<file path="src/rtl/ccip_rx_bookkeeper.sv">
// RX bookkeeping for the CPU-NIC path: tracks each flow's consumed head pointer and writes it
// back to a per-flow host cache line over CCI-P c1, batched by entry count or by age.
package ccip_rx_bk_pkg;

    typedef logic [41:0]  t_ccip_clAddr;
    typedef logic [511:0] t_ccip_clData;

    typedef enum logic [1:0] {
        eVC_VA  = 2'h0,
        eVC_VL0 = 2'h1,
        eVC_VH0 = 2'h2,
        eVC_VH1 = 2'h3
    } t_ccip_vc;

    typedef enum logic [1:0] {
        eCL_LEN_1 = 2'b00,
        eCL_LEN_2 = 2'b01,
        eCL_LEN_4 = 2'b11
    } t_ccip_clLen;

    typedef enum logic [3:0] {
        eREQ_WRLINE_I = 4'h0,
        eREQ_WRLINE_M = 4'h1,
        eREQ_WRPUSH_I = 4'h2,
        eREQ_WRFENCE  = 4'h4,
        eREQ_INTR     = 4'h6
    } t_ccip_c1_req;

    typedef struct packed {
        logic [5:0]   rsvd2;
        t_ccip_vc     vc_sel;
        logic         sop;
        logic         rsvd1;
        t_ccip_clLen  cl_len;
        t_ccip_c1_req req_type;
        logic [5:0]   rsvd0;
        t_ccip_clAddr address;
        logic [15:0]  mdata;
    } t_ccip_c1_ReqMemHdr;

    typedef struct packed {
        t_ccip_c1_ReqMemHdr hdr;
        t_ccip_clData       data;
        logic               valid;
    } t_if_ccip_c1_Tx;

endpackage

module ccip_rx_bookkeeper
    import ccip_rx_bk_pkg::*;
#(
    parameter int LMAX_NUM_OF_FLOWS  = 1,
    parameter int LMAX_RX_QUEUE_SIZE = 1,
    parameter int LMAX_BK_BATCH      = 2,
    parameter int BK_TIMEOUT         = 255
) (
    input  logic                          clk,
    input  logic                          reset,
    input  logic                          start,
    input  logic [LMAX_NUM_OF_FLOWS-1:0]  number_of_flows,
    input  logic [LMAX_RX_QUEUE_SIZE-1:0] rx_queue_size,
    input  t_ccip_clAddr                  rx_bk_base_addr,
    input  logic                          ev_valid,
    input  logic [LMAX_NUM_OF_FLOWS-1:0]  ev_flow_id,
    input  logic [LMAX_RX_QUEUE_SIZE-1:0] ev_entry,
    input  logic                          sRx_c1TxAlmFull,
    output t_if_ccip_c1_Tx                sTx_c1,
    output logic                          error
);

    localparam int NF    = 2**LMAX_NUM_OF_FLOWS;
    localparam int FW    = LMAX_NUM_OF_FLOWS;
    localparam int QW    = LMAX_RX_QUEUE_SIZE;
    localparam int PW    = QW + 1;
    localparam int AW    = $clog2(BK_TIMEOUT + 1);
    localparam int BATCH = 2**LMAX_BK_BATCH;
    localparam logic [AW-1:0] AGE_MAX = AW'(BK_TIMEOUT);

    logic [QW-1:0]  r_head    [NF];
    logic [PW-1:0]  r_pending [NF];
    logic [AW-1:0]  r_age     [NF];
    logic [31:0]    r_seq     [NF];
    logic [FW-1:0]  r_rrPtr;
    t_if_ccip_c1_Tx r_tx;
    logic           r_error;

    logic           w_evAccept;
    logic           w_evBadFlow;
    logic [QW-1:0]  w_evNextHead;
    logic [NF-1:0]  w_evHit;
    logic [NF-1:0]  w_elig;
    logic [NF-1:0]  w_issueHit;
    logic           w_found;
    logic           w_issue;
    logic [FW-1:0]  w_winner;
    logic [FW-1:0]  w_rrNext;
    t_if_ccip_c1_Tx w_txNext;

    always_comb begin
        w_evBadFlow  = ev_valid && start && (ev_flow_id > number_of_flows);
        w_evAccept   = ev_valid && start && (ev_flow_id <= number_of_flows);
        w_evNextHead = (ev_entry == rx_queue_size) ? '0 : ev_entry + QW'(1);
        w_evHit      = '0;
        if (w_evAccept) begin
            w_evHit[ev_flow_id] = 1'b1;
        end
    end

    // A flow is ready once it has a full batch, or a partial batch that has aged out.
    always_comb begin
        w_elig = '0;
        for (int f = 0; f < NF; f++) begin
            if ((FW'(f) <= number_of_flows) &&
                ((int'(r_pending[f]) >= BATCH) ||
                 ((r_pending[f] != '0) && (r_age[f] == AGE_MAX)))) begin
                w_elig[f] = 1'b1;
            end
        end
    end

    // Round-robin: first eligible at or above the pointer, otherwise wrap to the lowest eligible.
    always_comb begin
        w_found  = 1'b0;
        w_winner = '0;
        for (int f = 0; f < NF; f++) begin
            if (!w_found && w_elig[f] && (FW'(f) >= r_rrPtr)) begin
                w_winner = FW'(f);
                w_found  = 1'b1;
            end
        end
        for (int f = 0; f < NF; f++) begin
            if (!w_found && w_elig[f]) begin
                w_winner = FW'(f);
                w_found  = 1'b1;
            end
        end
        w_issue    = start && !sRx_c1TxAlmFull && w_found;
        w_rrNext   = (w_winner == number_of_flows) ? '0 : w_winner + FW'(1);
        w_issueHit = '0;
        if (w_issue) begin
            w_issueHit[w_winner] = 1'b1;
        end
    end

    always_comb begin
        w_txNext = '0;
        if (w_issue) begin
            w_txNext.valid          = 1'b1;
            w_txNext.hdr.req_type   = eREQ_WRLINE_I;
            w_txNext.hdr.vc_sel     = eVC_VH0;
            w_txNext.hdr.cl_len     = eCL_LEN_1;
            w_txNext.hdr.sop        = 1'b1;
            w_txNext.hdr.address    = rx_bk_base_addr + t_ccip_clAddr'(w_winner);
            w_txNext.data[QW-1:0]   = r_head[w_winner];
            w_txNext.data[63:32]    = r_seq[w_winner];
        end
    end

    // An event landing on the flow being written is left out of this write and starts the next batch.
    always_ff @(posedge clk) begin
        if (reset) begin
            for (int f = 0; f < NF; f++) begin
                r_head[f]    <= '0;
                r_pending[f] <= '0;
                r_age[f]     <= '0;
                r_seq[f]     <= '0;
            end
            r_rrPtr <= '0;
            r_tx    <= '0;
            r_error <= 1'b0;
        end else begin
            r_tx <= w_txNext;
            if (w_evBadFlow || (w_evAccept && (ev_entry != r_head[ev_flow_id]))) begin
                r_error <= 1'b1;
            end
            if (w_issue) begin
                r_rrPtr <= w_rrNext;
            end
            for (int f = 0; f < NF; f++) begin
                if (w_evHit[f]) begin
                    r_head[f] <= w_evNextHead;
                end
                if (w_issueHit[f]) begin
                    r_pending[f] <= w_evHit[f] ? PW'(1) : '0;
                    r_age[f]     <= '0;
                    r_seq[f]     <= r_seq[f] + 32'd1;
                end else begin
                    if (w_evHit[f] && (r_pending[f] != '1)) begin
                        r_pending[f] <= r_pending[f] + PW'(1);
                    end
                    if ((r_pending[f] != '0) && (r_age[f] != AGE_MAX)) begin
                        r_age[f] <= r_age[f] + AW'(1);
                    end
                end
            end
        end
    end

    assign sTx_c1 = r_tx;
    assign error  = r_error;

endmodule

</file>
<file path="config.mk">
export PLATFORM = asap7
export DESIGN_NAME = ccip_rx_bookkeeper
export DESIGN_NICKNAME = d
export VERILOG_FILES = /design/src/rtl/ccip_rx_bookkeeper.sv
export SDC_FILE = /design/constraint.sdc
export NUM_CORES = 1
export LEC_CHECK = 0
export BUFFER_PORTS_ARGS = -buffer_cell BUFx4_ASAP7_75t_R
export CAP_MARGIN = 20
export CORE_ASPECT_RATIO = 2
export CORE_MARGIN = 1
export CORE_UTILIZATION = 43
export CORNER = BC
export CTS_CLUSTER_SIZE = 28
export DETAILED_ROUTE_END_ITERATION = 10
export PLACE_DENSITY = 0.8
export SLEW_MARGIN = 40
export SYNTH_ARGS = -nofsm -noshare
export SYNTH_HDL_FRONTEND = slang
export SYNTH_SLANG_ARGS = --single-unit
export TNS_END_PERCENT = 50
</file>
<file path="constraint.sdc">
# times in ps, capacitances in fF
create_clock -name clk -period 220 [get_ports clk]
set_input_delay 44 -clock clk [delete_from_list [all_inputs] [get_ports clk]]
set_output_delay 44 -clock clk [all_outputs]
set_load 1 [all_outputs]
</file>
==> results.sh, run 1 <==
export IMPL_status="finished, violations left"
export IMPL_violations="negative setup slack"
export IMPL_syn_area_um2=155
export IMPL_m3_wirelength_mm=1.78
export IMPL_start_util=0.434
export IMPL_wl_m2_mm=1.02
export IMPL_yosysTopAreaCellShare=0.308
export IMPL_final_common_cell="TIELOx1"
export IMPL_yosys_area_top_type="DFFHQNx1"
export IMPL_worstHoldPathType="in2reg"
export IMPL_cp_data_arrival_time_ps=282
export IMPL_finalHoldViolations=0
export IMPL_nFillCells=1818
export IMPL_multi_input_area_um2=62.8
export IMPL_grt_overflow_total=0
export IMPL_power_mw=2.83
export IMPL_switchingPower_uw=728
export IMPL_num_vias=10700
export IMPL_first_iter_violations=80
export IMPL_area_sequential_um2=47.8
export IMPL_area_growth_pct=19.8
export IMPL_htree_levels=4
export IMPL_fin_nets=1766
export IMPL_grt_pass1_vias=11100
export IMPL_ys_seq_area_frac=0.308
export IMPL_ios=645
export IMPL_die_area_um2=446
export IMPL_ys_ff_latch=164
export IMPL_setup_viol=75
export IMPL_synth_async_sr_flop_share=0
export IMPL_fin_ws_ps=-11.7
export IMPL_end_kind="register"
export IMPL_pwr_share_seq=0.402
export IMPL_post_dp_cell_area_um2=175
export IMPL_slew_viol_final=0
export IMPL_tightest_slew_ps=51.1
export IMPL_final_cell_area_um2=186
export IMPL_coreArea_um2=358
export IMPL_fin_crit_sh=1.05
export IMPL_hold_slack_ps=9.34
export IMPL_via_per_inst=5.54
export IMPL_clockRootBuffer="BUFx8"
export IMPL_crit_fanout=6
export IMPL_rows=99
export IMPL_intPower_mw=2.11
export IMPL_synth_area_per_cell_um2=0.112
export IMPL_yosysWarnings=1
export IMPL_dp_hpwl_mm=3.08
export IMPL_leakage_nw=121
export IMPL_start_kind="register"
export IMPL_rrSetupSlack_ps=-12
export IMPL_die_h_um=28.9
export IMPL_wl_m4_um=581
export IMPL_slew_headroom=0.840
export IMPL_drtAntennaViolNets=0
export IMPL_clk_path_buf_depth=2
export IMPL_grt_max_degree=28
export IMPL_n_antenna_cell=0
export IMPL_path_class="reg2reg"
export IMPL_wl_mm=3.59
export IMPL_post_route_drc_count=0
export IMPL_synthFlopType="DFFHQNx1"
export IMPL_cts_tree="done"
export IMPL_insertion_delay_ps=62
export IMPL_gp_congestion=0.587
export IMPL_max_freq_ghz=4.32
export IMPL_track_usage=0.0944
export IMPL_worstPathRequired_ps=270
export IMPL_wl_per_cell_um=1.86
export IMPL_firstDrtPassIters=3
export IMPL_cts_sinks=164
export IMPL_layout_common_cells="TIELOx1 (515), BUFx3 (185), DFFHQNx1 (163)"
export IMPL_synthTopCellsByArea="DFFHQNx1 (31%), BUFx2 (25%), AND2x2 (4.7%)"
export IMPL_place_ws_ps=-36.1
export IMPL_fin_worst_skew_ps=7.30
export IMPL_cap_violations=0
export IMPL_portBuffers=129
export IMPL_postSynthCellCount=1393
export IMPL_p_comb_frac=0.096
export IMPL_synth_cell_type_count=41
export IMPL_grt_first_pass_wirelength_mm=5.36
export IMPL_rsz0062_at_grt="yes"
export IMPL_path_clk_slew_ps=11
export IMPL_powerDensity_mw_per_mm2=15200
export IMPL_drive_above_1_share=0.349
export IMPL_cts_buffers=17
export IMPL_die_w_um=15.4
export IMPL_peakVddDrop_mv=8.17
export IMPL_p_sw_frac=0.257
export IMPL_fin_crit_ps=232
export IMPL_power_share_clock=0.503
worst max-delay path: stages, from the launching register on:
cell	delay, ps
DFFHQNx1	38
OR5x1	39
BUFx3	17
OR4x1	28
AO31x2	24
BUFx3	19
AND4x1	15
XNOR2x2	22
AND2x2	14
layer usage:
| metal | vias to the layer above | track usage | part of all wire |
|---|---|---|---|
| M3 | 929 | 0.203 | 0.50 |
| M2 | 5390 | 0.154 | 0.28 |
| M6 | 0 | 0 | 0 |
| M7 | - | 0 | 0 |
| M1 | 4143 | - | - |
| M5 | 0 | 0.0405 | 0.057 |
| M4 | 201 | 0.0636 | 0.16 |
stage by stage:
step	setup TNS, ps	std cells	util
global placement	-1058	1873	0.489
floorplan	-1057	1907	-
CTS	-308	1917	0.517
global route	-679	1926	0.520
detailed placement	-1161	1873	0.489
finish	-359	1926	0.520
area by class of cell:
| class | instances | share of cell area |
|---|---|---|
| clock buffers | 20 | 0.0336 |
| tie cells | 515 | 0.121 |
| flip-flops and latches | 164 | 0.257 |
| inverters | 127 | 0.0301 |
| clock inverters | 12 | 0.0103 |
| multi-input cells | 547 | 0.337 |
| repair buffers | 343 | 0.180 |
| well taps | 198 | 0.0310 |
kinds of logic (layout without fill, tap and decap cells):
logic type | count (synthesis) | in the layout | share of synthesized area
XOR/XNOR | 72 | 72 | 0.0747
flip-flops | 164 | 164 | 0.308
AO/OA/AOI/OAI | 149 | 149 | 0.119
other | 1 | 515 | 0.000281
AND/OR/NAND/NOR | 325 | 326 | 0.199
buffers and inverters | 682 | 502 | 0.299
synthesized netlist by cell type, types with 2 or more instances:
| cell type | count |
|---|---|
| BUFx2 | 541 |
| DFFHQNx1 | 164 |
| INVx1 | 124 |
| AND2x2 | 83 |
| AND3x1 | 52 |
| AND4x1 | 41 |
| OAI22x1 | 36 |
| XNOR2x2 | 36 |
| OR3x1 | 32 |
| XOR2x2 | 32 |
| NOR2x1 | 27 |
| OAI21x1 | 27 |
| OA21x2 | 23 |
| NAND2x1 | 21 |
| AO21x1 | 20 |
| AND5x1 | 15 |
| AOI21x1 | 15 |
| OR4x1 | 14 |
| OR5x1 | 12 |
| BUFx3 | 11 |
| OR2x2 | 11 |
| AOI211x1 | 9 |
| OA211x2 | 7 |
| AO32x1 | 6 |
| NOR3x1 | 6 |
| XOR2x1 | 4 |
| AO31x2 | 3 |
| BUFx6f | 3 |
| INVx2 | 3 |
| AND3x2 | 2 |
| OR2x4 | 2 |
| OR3x2 | 2 |
power by group through the flow:
stage | clock network, mW | registers (mW) | logic [mW]
after global placement | 0 | 1.17 | 0.248
final | 1.42 | 1.14 | 0.271
after CTS | 1.44 | 1.14 | 0.254
after global routing | 1.47 | 1.14 | 0.287
after detailed placement | 0 | 1.17 | 0.250
after floorplan | 0 | 1.18 | 0.348
registers in the layout, indices dropped and copies added (netlist names):
signal and count:
error 1, r_age 16, r_head 2, r_pending 4, r_rrPtr 1, r_seq 64, sTx_c1 76
repair_timing:
action                                  4_1_cts  5_1_grt
setup buffers                                10        8
endpoints found under the setup margin       85      109
gates resized for setup                      22        8
endpoints found under the hold margin         1        0
cloned                                        1        3
pin swaps                                    27       28
hold buffers                                  1        0
worst paths after layout:
path / startpoint / to / cells after the start
setup / recovery: r_age[0][4] / r_seq[1][22] / 8
hold / removal: ev_flow_id / r_pending[0][1] / 3
setup reg to reg: r_age[0][4] / r_seq[1][22] / 8
hold reg to reg: r_head[0] / sTx_c1[1] / 1
(Power assumes the default switching activity.)
==> run 2: changes to the inputs <==
- REMOVE_ABC_BUFFERS: unset -> 1
==> results.sh, run 2 (same netlist as run 1, synthesis figures left out) <==
export IMPL_power_share_clock=0.507
export IMPL_rows=99
export IMPL_cap_violations=0
export IMPL_die_w_um=15.4
export IMPL_final_util=0.516
export IMPL_path_clk_slew_ps=12
export IMPL_worstPathRequired_ps=272
export IMPL_fin_nets=1750
export IMPL_rsz0062_at_grt="yes"
export IMPL_fin_crit_sh=1.04
export IMPL_drive_above_1_share=0.339
export IMPL_status="finished, violations left"
export IMPL_coreArea_um2=358
export IMPL_grt_pass1_vias=11100
export IMPL_die_h_um=28.9
export IMPL_track_usage=0.0980
export IMPL_fin_ws_ps=-7.84
export IMPL_peakVddDrop_mv=7.05
export IMPL_area_growth_pct=18.9
export IMPL_nFillCells=1753
export IMPL_clk_path_buf_depth=2
export IMPL_finalSetupTns_ps=-92.8
export IMPL_end_kind="register"
export IMPL_n_antenna_cell=0
export IMPL_powerDensity_mw_per_mm2=15400
export IMPL_grt_overflow_total=0
export IMPL_area_sequential_um2=47.9
export IMPL_die_area_um2=446
export IMPL_multi_input_area_um2=61.7
export IMPL_cp_top_family="simple AND/OR/NAND/NOR gates"
export IMPL_fin_worst_skew_ps=6.60
export IMPL_path_cells="OR5x1 > BUFx3 > OR4x1 > AO31x2 > BUFx6f > NAND2x1 > XNOR2x2 > NOR2x1"
export IMPL_setup_viol=32
export IMPL_cts_tree="done"
export IMPL_portBuffers=129
export IMPL_finalHoldViolations=0
export IMPL_drtAntennaViolNets=0
export IMPL_htree_levels=4
export IMPL_grt_max_degree=30
export IMPL_clockRootBuffer="BUFx8"
export IMPL_insertion_delay_ps=63
export IMPL_final_common_cell="TIELOx1"
export IMPL_slowest_stage="OR5x1"
export IMPL_p_comb_frac=0.094
export IMPL_fin_crit_ps=228
export IMPL_p_sw_frac=0.274
export IMPL_gp_congestion=0.576
export IMPL_worst_path_buf_inv=2
export IMPL_cp_data_arrival_time_ps=280
export IMPL_switchingPower_uw=780
export IMPL_slew_viol_final=0
export IMPL_place_ws_ps=-32.9
export IMPL_num_vias=10400
export IMPL_start_util=0.434
export IMPL_largest_reg_flops=76
export IMPL_leakage_nw=119
export IMPL_crit_fanout=13
export IMPL_start_kind="register"
export IMPL_dp_hpwl_mm=3.19
export IMPL_power_mw=2.85
export IMPL_max_stage_delay_ps=38
export IMPL_intPower_mw=2.07
export IMPL_wl_per_cell_um=1.93
export IMPL_slew_headroom=0.837
export IMPL_grt_first_pass_wirelength_mm=5.46
export IMPL_cts_hold_buf=0
export IMPL_ios=645
export IMPL_wl_mm=3.68
export IMPL_pwr_share_seq=0.400
export IMPL_max_freq_ghz=4.39
export IMPL_via_per_inst=5.46
export IMPL_post_route_drc_count=0
export IMPL_path_class="reg2reg"
export IMPL_layout_common_cells="TIELOx1 (515), BUFx3 (173), DFFHQNx1 (162)"
export IMPL_violations="negative setup slack"
export IMPL_worstHoldPathType="in2reg"
export IMPL_firstDrtPassIters=3
export IMPL_cts_sinks=164
export IMPL_hold_slack_ps=6.87
export IMPL_first_iter_violations=80
export IMPL_cts_buffers=17
export IMPL_tightest_slew_ps=52.3
-- run 2: cell count changes in the layout (fill, tap and decap cells not counted), sizes merged --
cell	delta
BUF	-16
CKINVDC	+4
INV	-3
NOR2	-1
-- run 2: area by class of cell --
cell class	count	share of cell area
inverter	127	0.0305
tie	515	0.122
clock inverter	13	0.0173
clock buffer	19	0.0317
tap	198	0.0313
multi-input combinational	546	0.334
timing repair buffer	328	0.174
sequential	164	0.259
-- run 2: timing repair --
| item | in CTS | in global routing |
|---|---|---|
| resized for setup | 13 | 9 |
| setup buffers | 17 | 8 |
| endpoints found under the hold margin | 0 | 0 |
| pin swaps | 22 | 26 |
| gates cloned | 1 | 0 |
| endpoints found under the setup margin | 104 | 113 |
-- run 2: power groups by stage --
| stage | logic (mW) | registers (mW) | clock network, mW |
|---|---|---|---|
| after floorplan | 0.141 | 1.18 | 0 |
| after detailed placement | 0.248 | 1.17 | 0 |
| final | 0.267 | 1.14 | 1.44 |
| after CTS | 0.251 | 1.14 | 1.45 |
| after global placement | 0.246 | 1.17 | 0 |
| after global routing | 0.283 | 1.14 | 1.49 |
-- run 2: path summary, 6_finish.rpt --
check / startpoint / endpoint / slack (ps) / cells after the start
hold reg to reg: r_seq[0][23] / sTx_c1[56] / 35 / 1
setup / recovery: r_age[0][4] / r_seq[1][2] / -8 / 8
hold / removal: rx_bk_base_addr[36] / sTx_c1[565] / 7 / 3
setup reg to reg: r_age[0][4] / r_seq[1][2] / -8 / 8
-- run 2: tightest hold or removal path, stage by stage --
cell    delay, ps
BUFx4          16
XOR2x1          7
AND2x2         13
-- run 2: metal layers --
metal	vias to the layer above	GRT usage	wire, um
M3	915	0.223	1920
M5	0	0.0299	135
M7	-	0	0
M2	5259	0.145	954
M4	144	0.0782	673
M1	4112	-	-
M6	0	0	0
-- run 2: through the flow --
stage	instances	cell area (um2)
2_1_floorplan	1352	137
3_3_place_gp	1852	172
3_5_place_dp	1852	172
4_1_cts	1902	184
5_1_grt	1910	185
6_report	1910	185
==> run 3: changes to the inputs <==
==> constraint.sdc (replaced) <==
# times in ps, capacitances in fF
create_clock -name clk -period 220 [get_ports clk]
set_input_delay 22 -clock clk [delete_from_list [all_inputs] [get_ports clk]]
set_output_delay 22 -clock clk [all_outputs]
set_load 1 [all_outputs]
==> results.sh, run 3 (same netlist as run 1, synthesis figures left out) <==
export IMPL_status="finished, violations left"
export IMPL_violations="negative setup slack"
export IMPL_path_class="reg2reg"
export IMPL_crit_cells=8
export IMPL_crit_fanout=11
export IMPL_path_cells="OR5x1 > BUFx3 > OR4x1 > AO31x2 > BUFx6f > AND3x1 > XNOR2x2 > AND2x2"
export IMPL_pwr_share_seq=0.392
export IMPL_rows=99
export IMPL_num_vias=10800
export IMPL_fin_ws_ps=-11.1
export IMPL_firstDrtPassIters=3
export IMPL_worstPathRequired_ps=272
export IMPL_clockRootBuffer="BUFx8"
export IMPL_final_common_cell="TIELOx1"
export IMPL_start_kind="register"
export IMPL_start_util=0.434
export IMPL_powerDensity_mw_per_mm2=15400
export IMPL_wl_mm=3.86
export IMPL_clk_path_buf_depth=2
export IMPL_startpoint="r_age[0][0]"
export IMPL_cap_violations=0
export IMPL_ios=645
export IMPL_cts_tree="done"
export IMPL_largest_reg_flops=76
export IMPL_fin_crit_ps=231
export IMPL_grt_overflow_total=0
export IMPL_max_freq_ghz=4.33
export IMPL_peakVddDrop_mv=7.03
export IMPL_reg2reg_depth=8
export IMPL_layout_common_cells="TIELOx1 (515), DFFHQNx1 (164), BUFx3 (147)"
export IMPL_slew_headroom=0.800
export IMPL_worst_path_buf_inv=2
export IMPL_switchingPower_uw=785
export IMPL_fin_nets=1774
export IMPL_min_from="rx_bk_base_addr[7]"
export IMPL_htree_levels=4
export IMPL_cts_sinks=164
export IMPL_cp_top_family="simple AND/OR/NAND/NOR gates"
export IMPL_final_cell_area_um2=188
export IMPL_slowest_stage="OR5x1"
export IMPL_dp_hpwl_mm=3.21
export IMPL_p_comb_frac=0.095
export IMPL_rrSetupSlack_ps=-11
export IMPL_insertion_delay_ps=64
export IMPL_portBuffers=129
export IMPL_power_mw=2.90
export IMPL_first_iter_violations=95
export IMPL_area_growth_pct=21.0
export IMPL_n_antenna_cell=0
export IMPL_wl_per_cell_um=2.00
export IMPL_r2r_start="r_age[0][0]"
export IMPL_leakage_nw=122
export IMPL_post_dp_cell_area_um2=171
export IMPL_grt_first_pass_wirelength_mm=5.71
export IMPL_die_w_um=15.4
export IMPL_coreArea_um2=358
export IMPL_final_util=0.525
export IMPL_setup_viol=86
export IMPL_fin_worst_skew_ps=7.78
export IMPL_max_stage_delay_ps=42
export IMPL_worstHoldPathType="in2reg"
export IMPL_post_route_drc_count=0
export IMPL_end_kind="register"
export IMPL_timing_rr_end="r_seq[1][8]"
export IMPL_multi_input_area_um2=63.0
export IMPL_fin_crit_sh=1.05
export IMPL_p_sw_frac=0.270
export IMPL_tightest_slew_ps=64.1
export IMPL_cp_data_arrival_time_ps=283
export IMPL_track_usage=0.102
export IMPL_cts_buffers=17
export IMPL_drtAntennaViolNets=0
export IMPL_rsz0062_at_grt="yes"
export IMPL_finalHoldViolations=0
export IMPL_grt_max_degree=43
export IMPL_gp_congestion=0.565
export IMPL_power_share_clock=0.514
export IMPL_slew_viol_final=0
export IMPL_via_per_inst=5.57
export IMPL_nFillCells=1658
export IMPL_die_area_um2=446
export IMPL_path_clk_slew_ps=12
export IMPL_endpoint="r_seq[1][8]"
export IMPL_area_sequential_um2=47.8
export IMPL_die_h_um=28.9
export IMPL_grt_pass1_vias=11300
export IMPL_intPower_mw=2.12
export IMPL_drive_above_1_share=0.354
run 3: worst min-delay path, cell delays in order:
cell and delay, ps:
BUFx4 15, BUFx3 12, XOR2x2 17, AND2x2 12
run 3: final cells by class:
type / instances / area share
Tie cell: 515 / 0.120
Tap cell: 198 / 0.0307
Clock inverter: 13 / 0.0159
Multi-Input combinational cell: 548 / 0.335
Timing Repair Buffer: 350 / 0.181
Inverter: 127 / 0.0298
Sequential cell: 164 / 0.254
Clock buffer: 19 / 0.0329
run 3: worst min-delay path by stage:
stage               slack, ps           to  cells past startpoint
global placement           37        error                      1
CTS                       0.7  sTx_c1[555]                      4
detailed placement         38        error                      1
finish                      1  sTx_c1[536]                      4
global route                1  sTx_c1[536]                      4
floorplan                  17        error                      1
run 3: stage by stage:
stage | std cells | hold WS [ps] | setup TNS (ps) | setup slack, ps
floorplan | 1352 | 16.7 | -4393 | -72.7
global placement | 1837 | 36.7 | -866 | -16.4
detailed placement | 1837 | 37.5 | -1077 | -18.3
CTS | 1926 | 0.740 | -417 | -9.71
global route | 1934 | 1.44 | -825 | -14.9
finish | 1934 | 1.44 | -419 | -11.1
run 3: power by group through the flow:
stage | Clock [mW] | Sequential (mW) | Combinational [mW]
3_5_place_dp | 0 | 1.17 | 0.237
2_1_floorplan | 0 | 1.18 | 0.141
5_1_grt | 1.54 | 1.14 | 0.291
6_report | 1.49 | 1.14 | 0.275
3_3_place_gp | 0 | 1.17 | 0.236
4_1_cts | 1.50 | 1.14 | 0.258
run 3: per-layer routing:
| layer | wire (um) | share of wire | global-route usage |
|---|---|---|---|
| M2 | 1040 | 0.27 | 0.159 |
| M3 | 2000 | 0.52 | 0.230 |
| M4 | 653 | 0.17 | 0.0715 |
| M5 | 167 | 0.043 | 0.0379 |
| M6 | 0 | 0 | 0 |
| M7 | 0 | 0 | 0 |
run 3: timing repair:
action | CTS | global route
endpoints found under the hold margin | 35 | 0
setup buffers | 12 | 6
pin swaps | 39 | 37
gates resized for setup | 28 | 26
cloned | 5 | 2
endpoints found under the setup margin | 132 | 143
hold buffers | 40 | 0
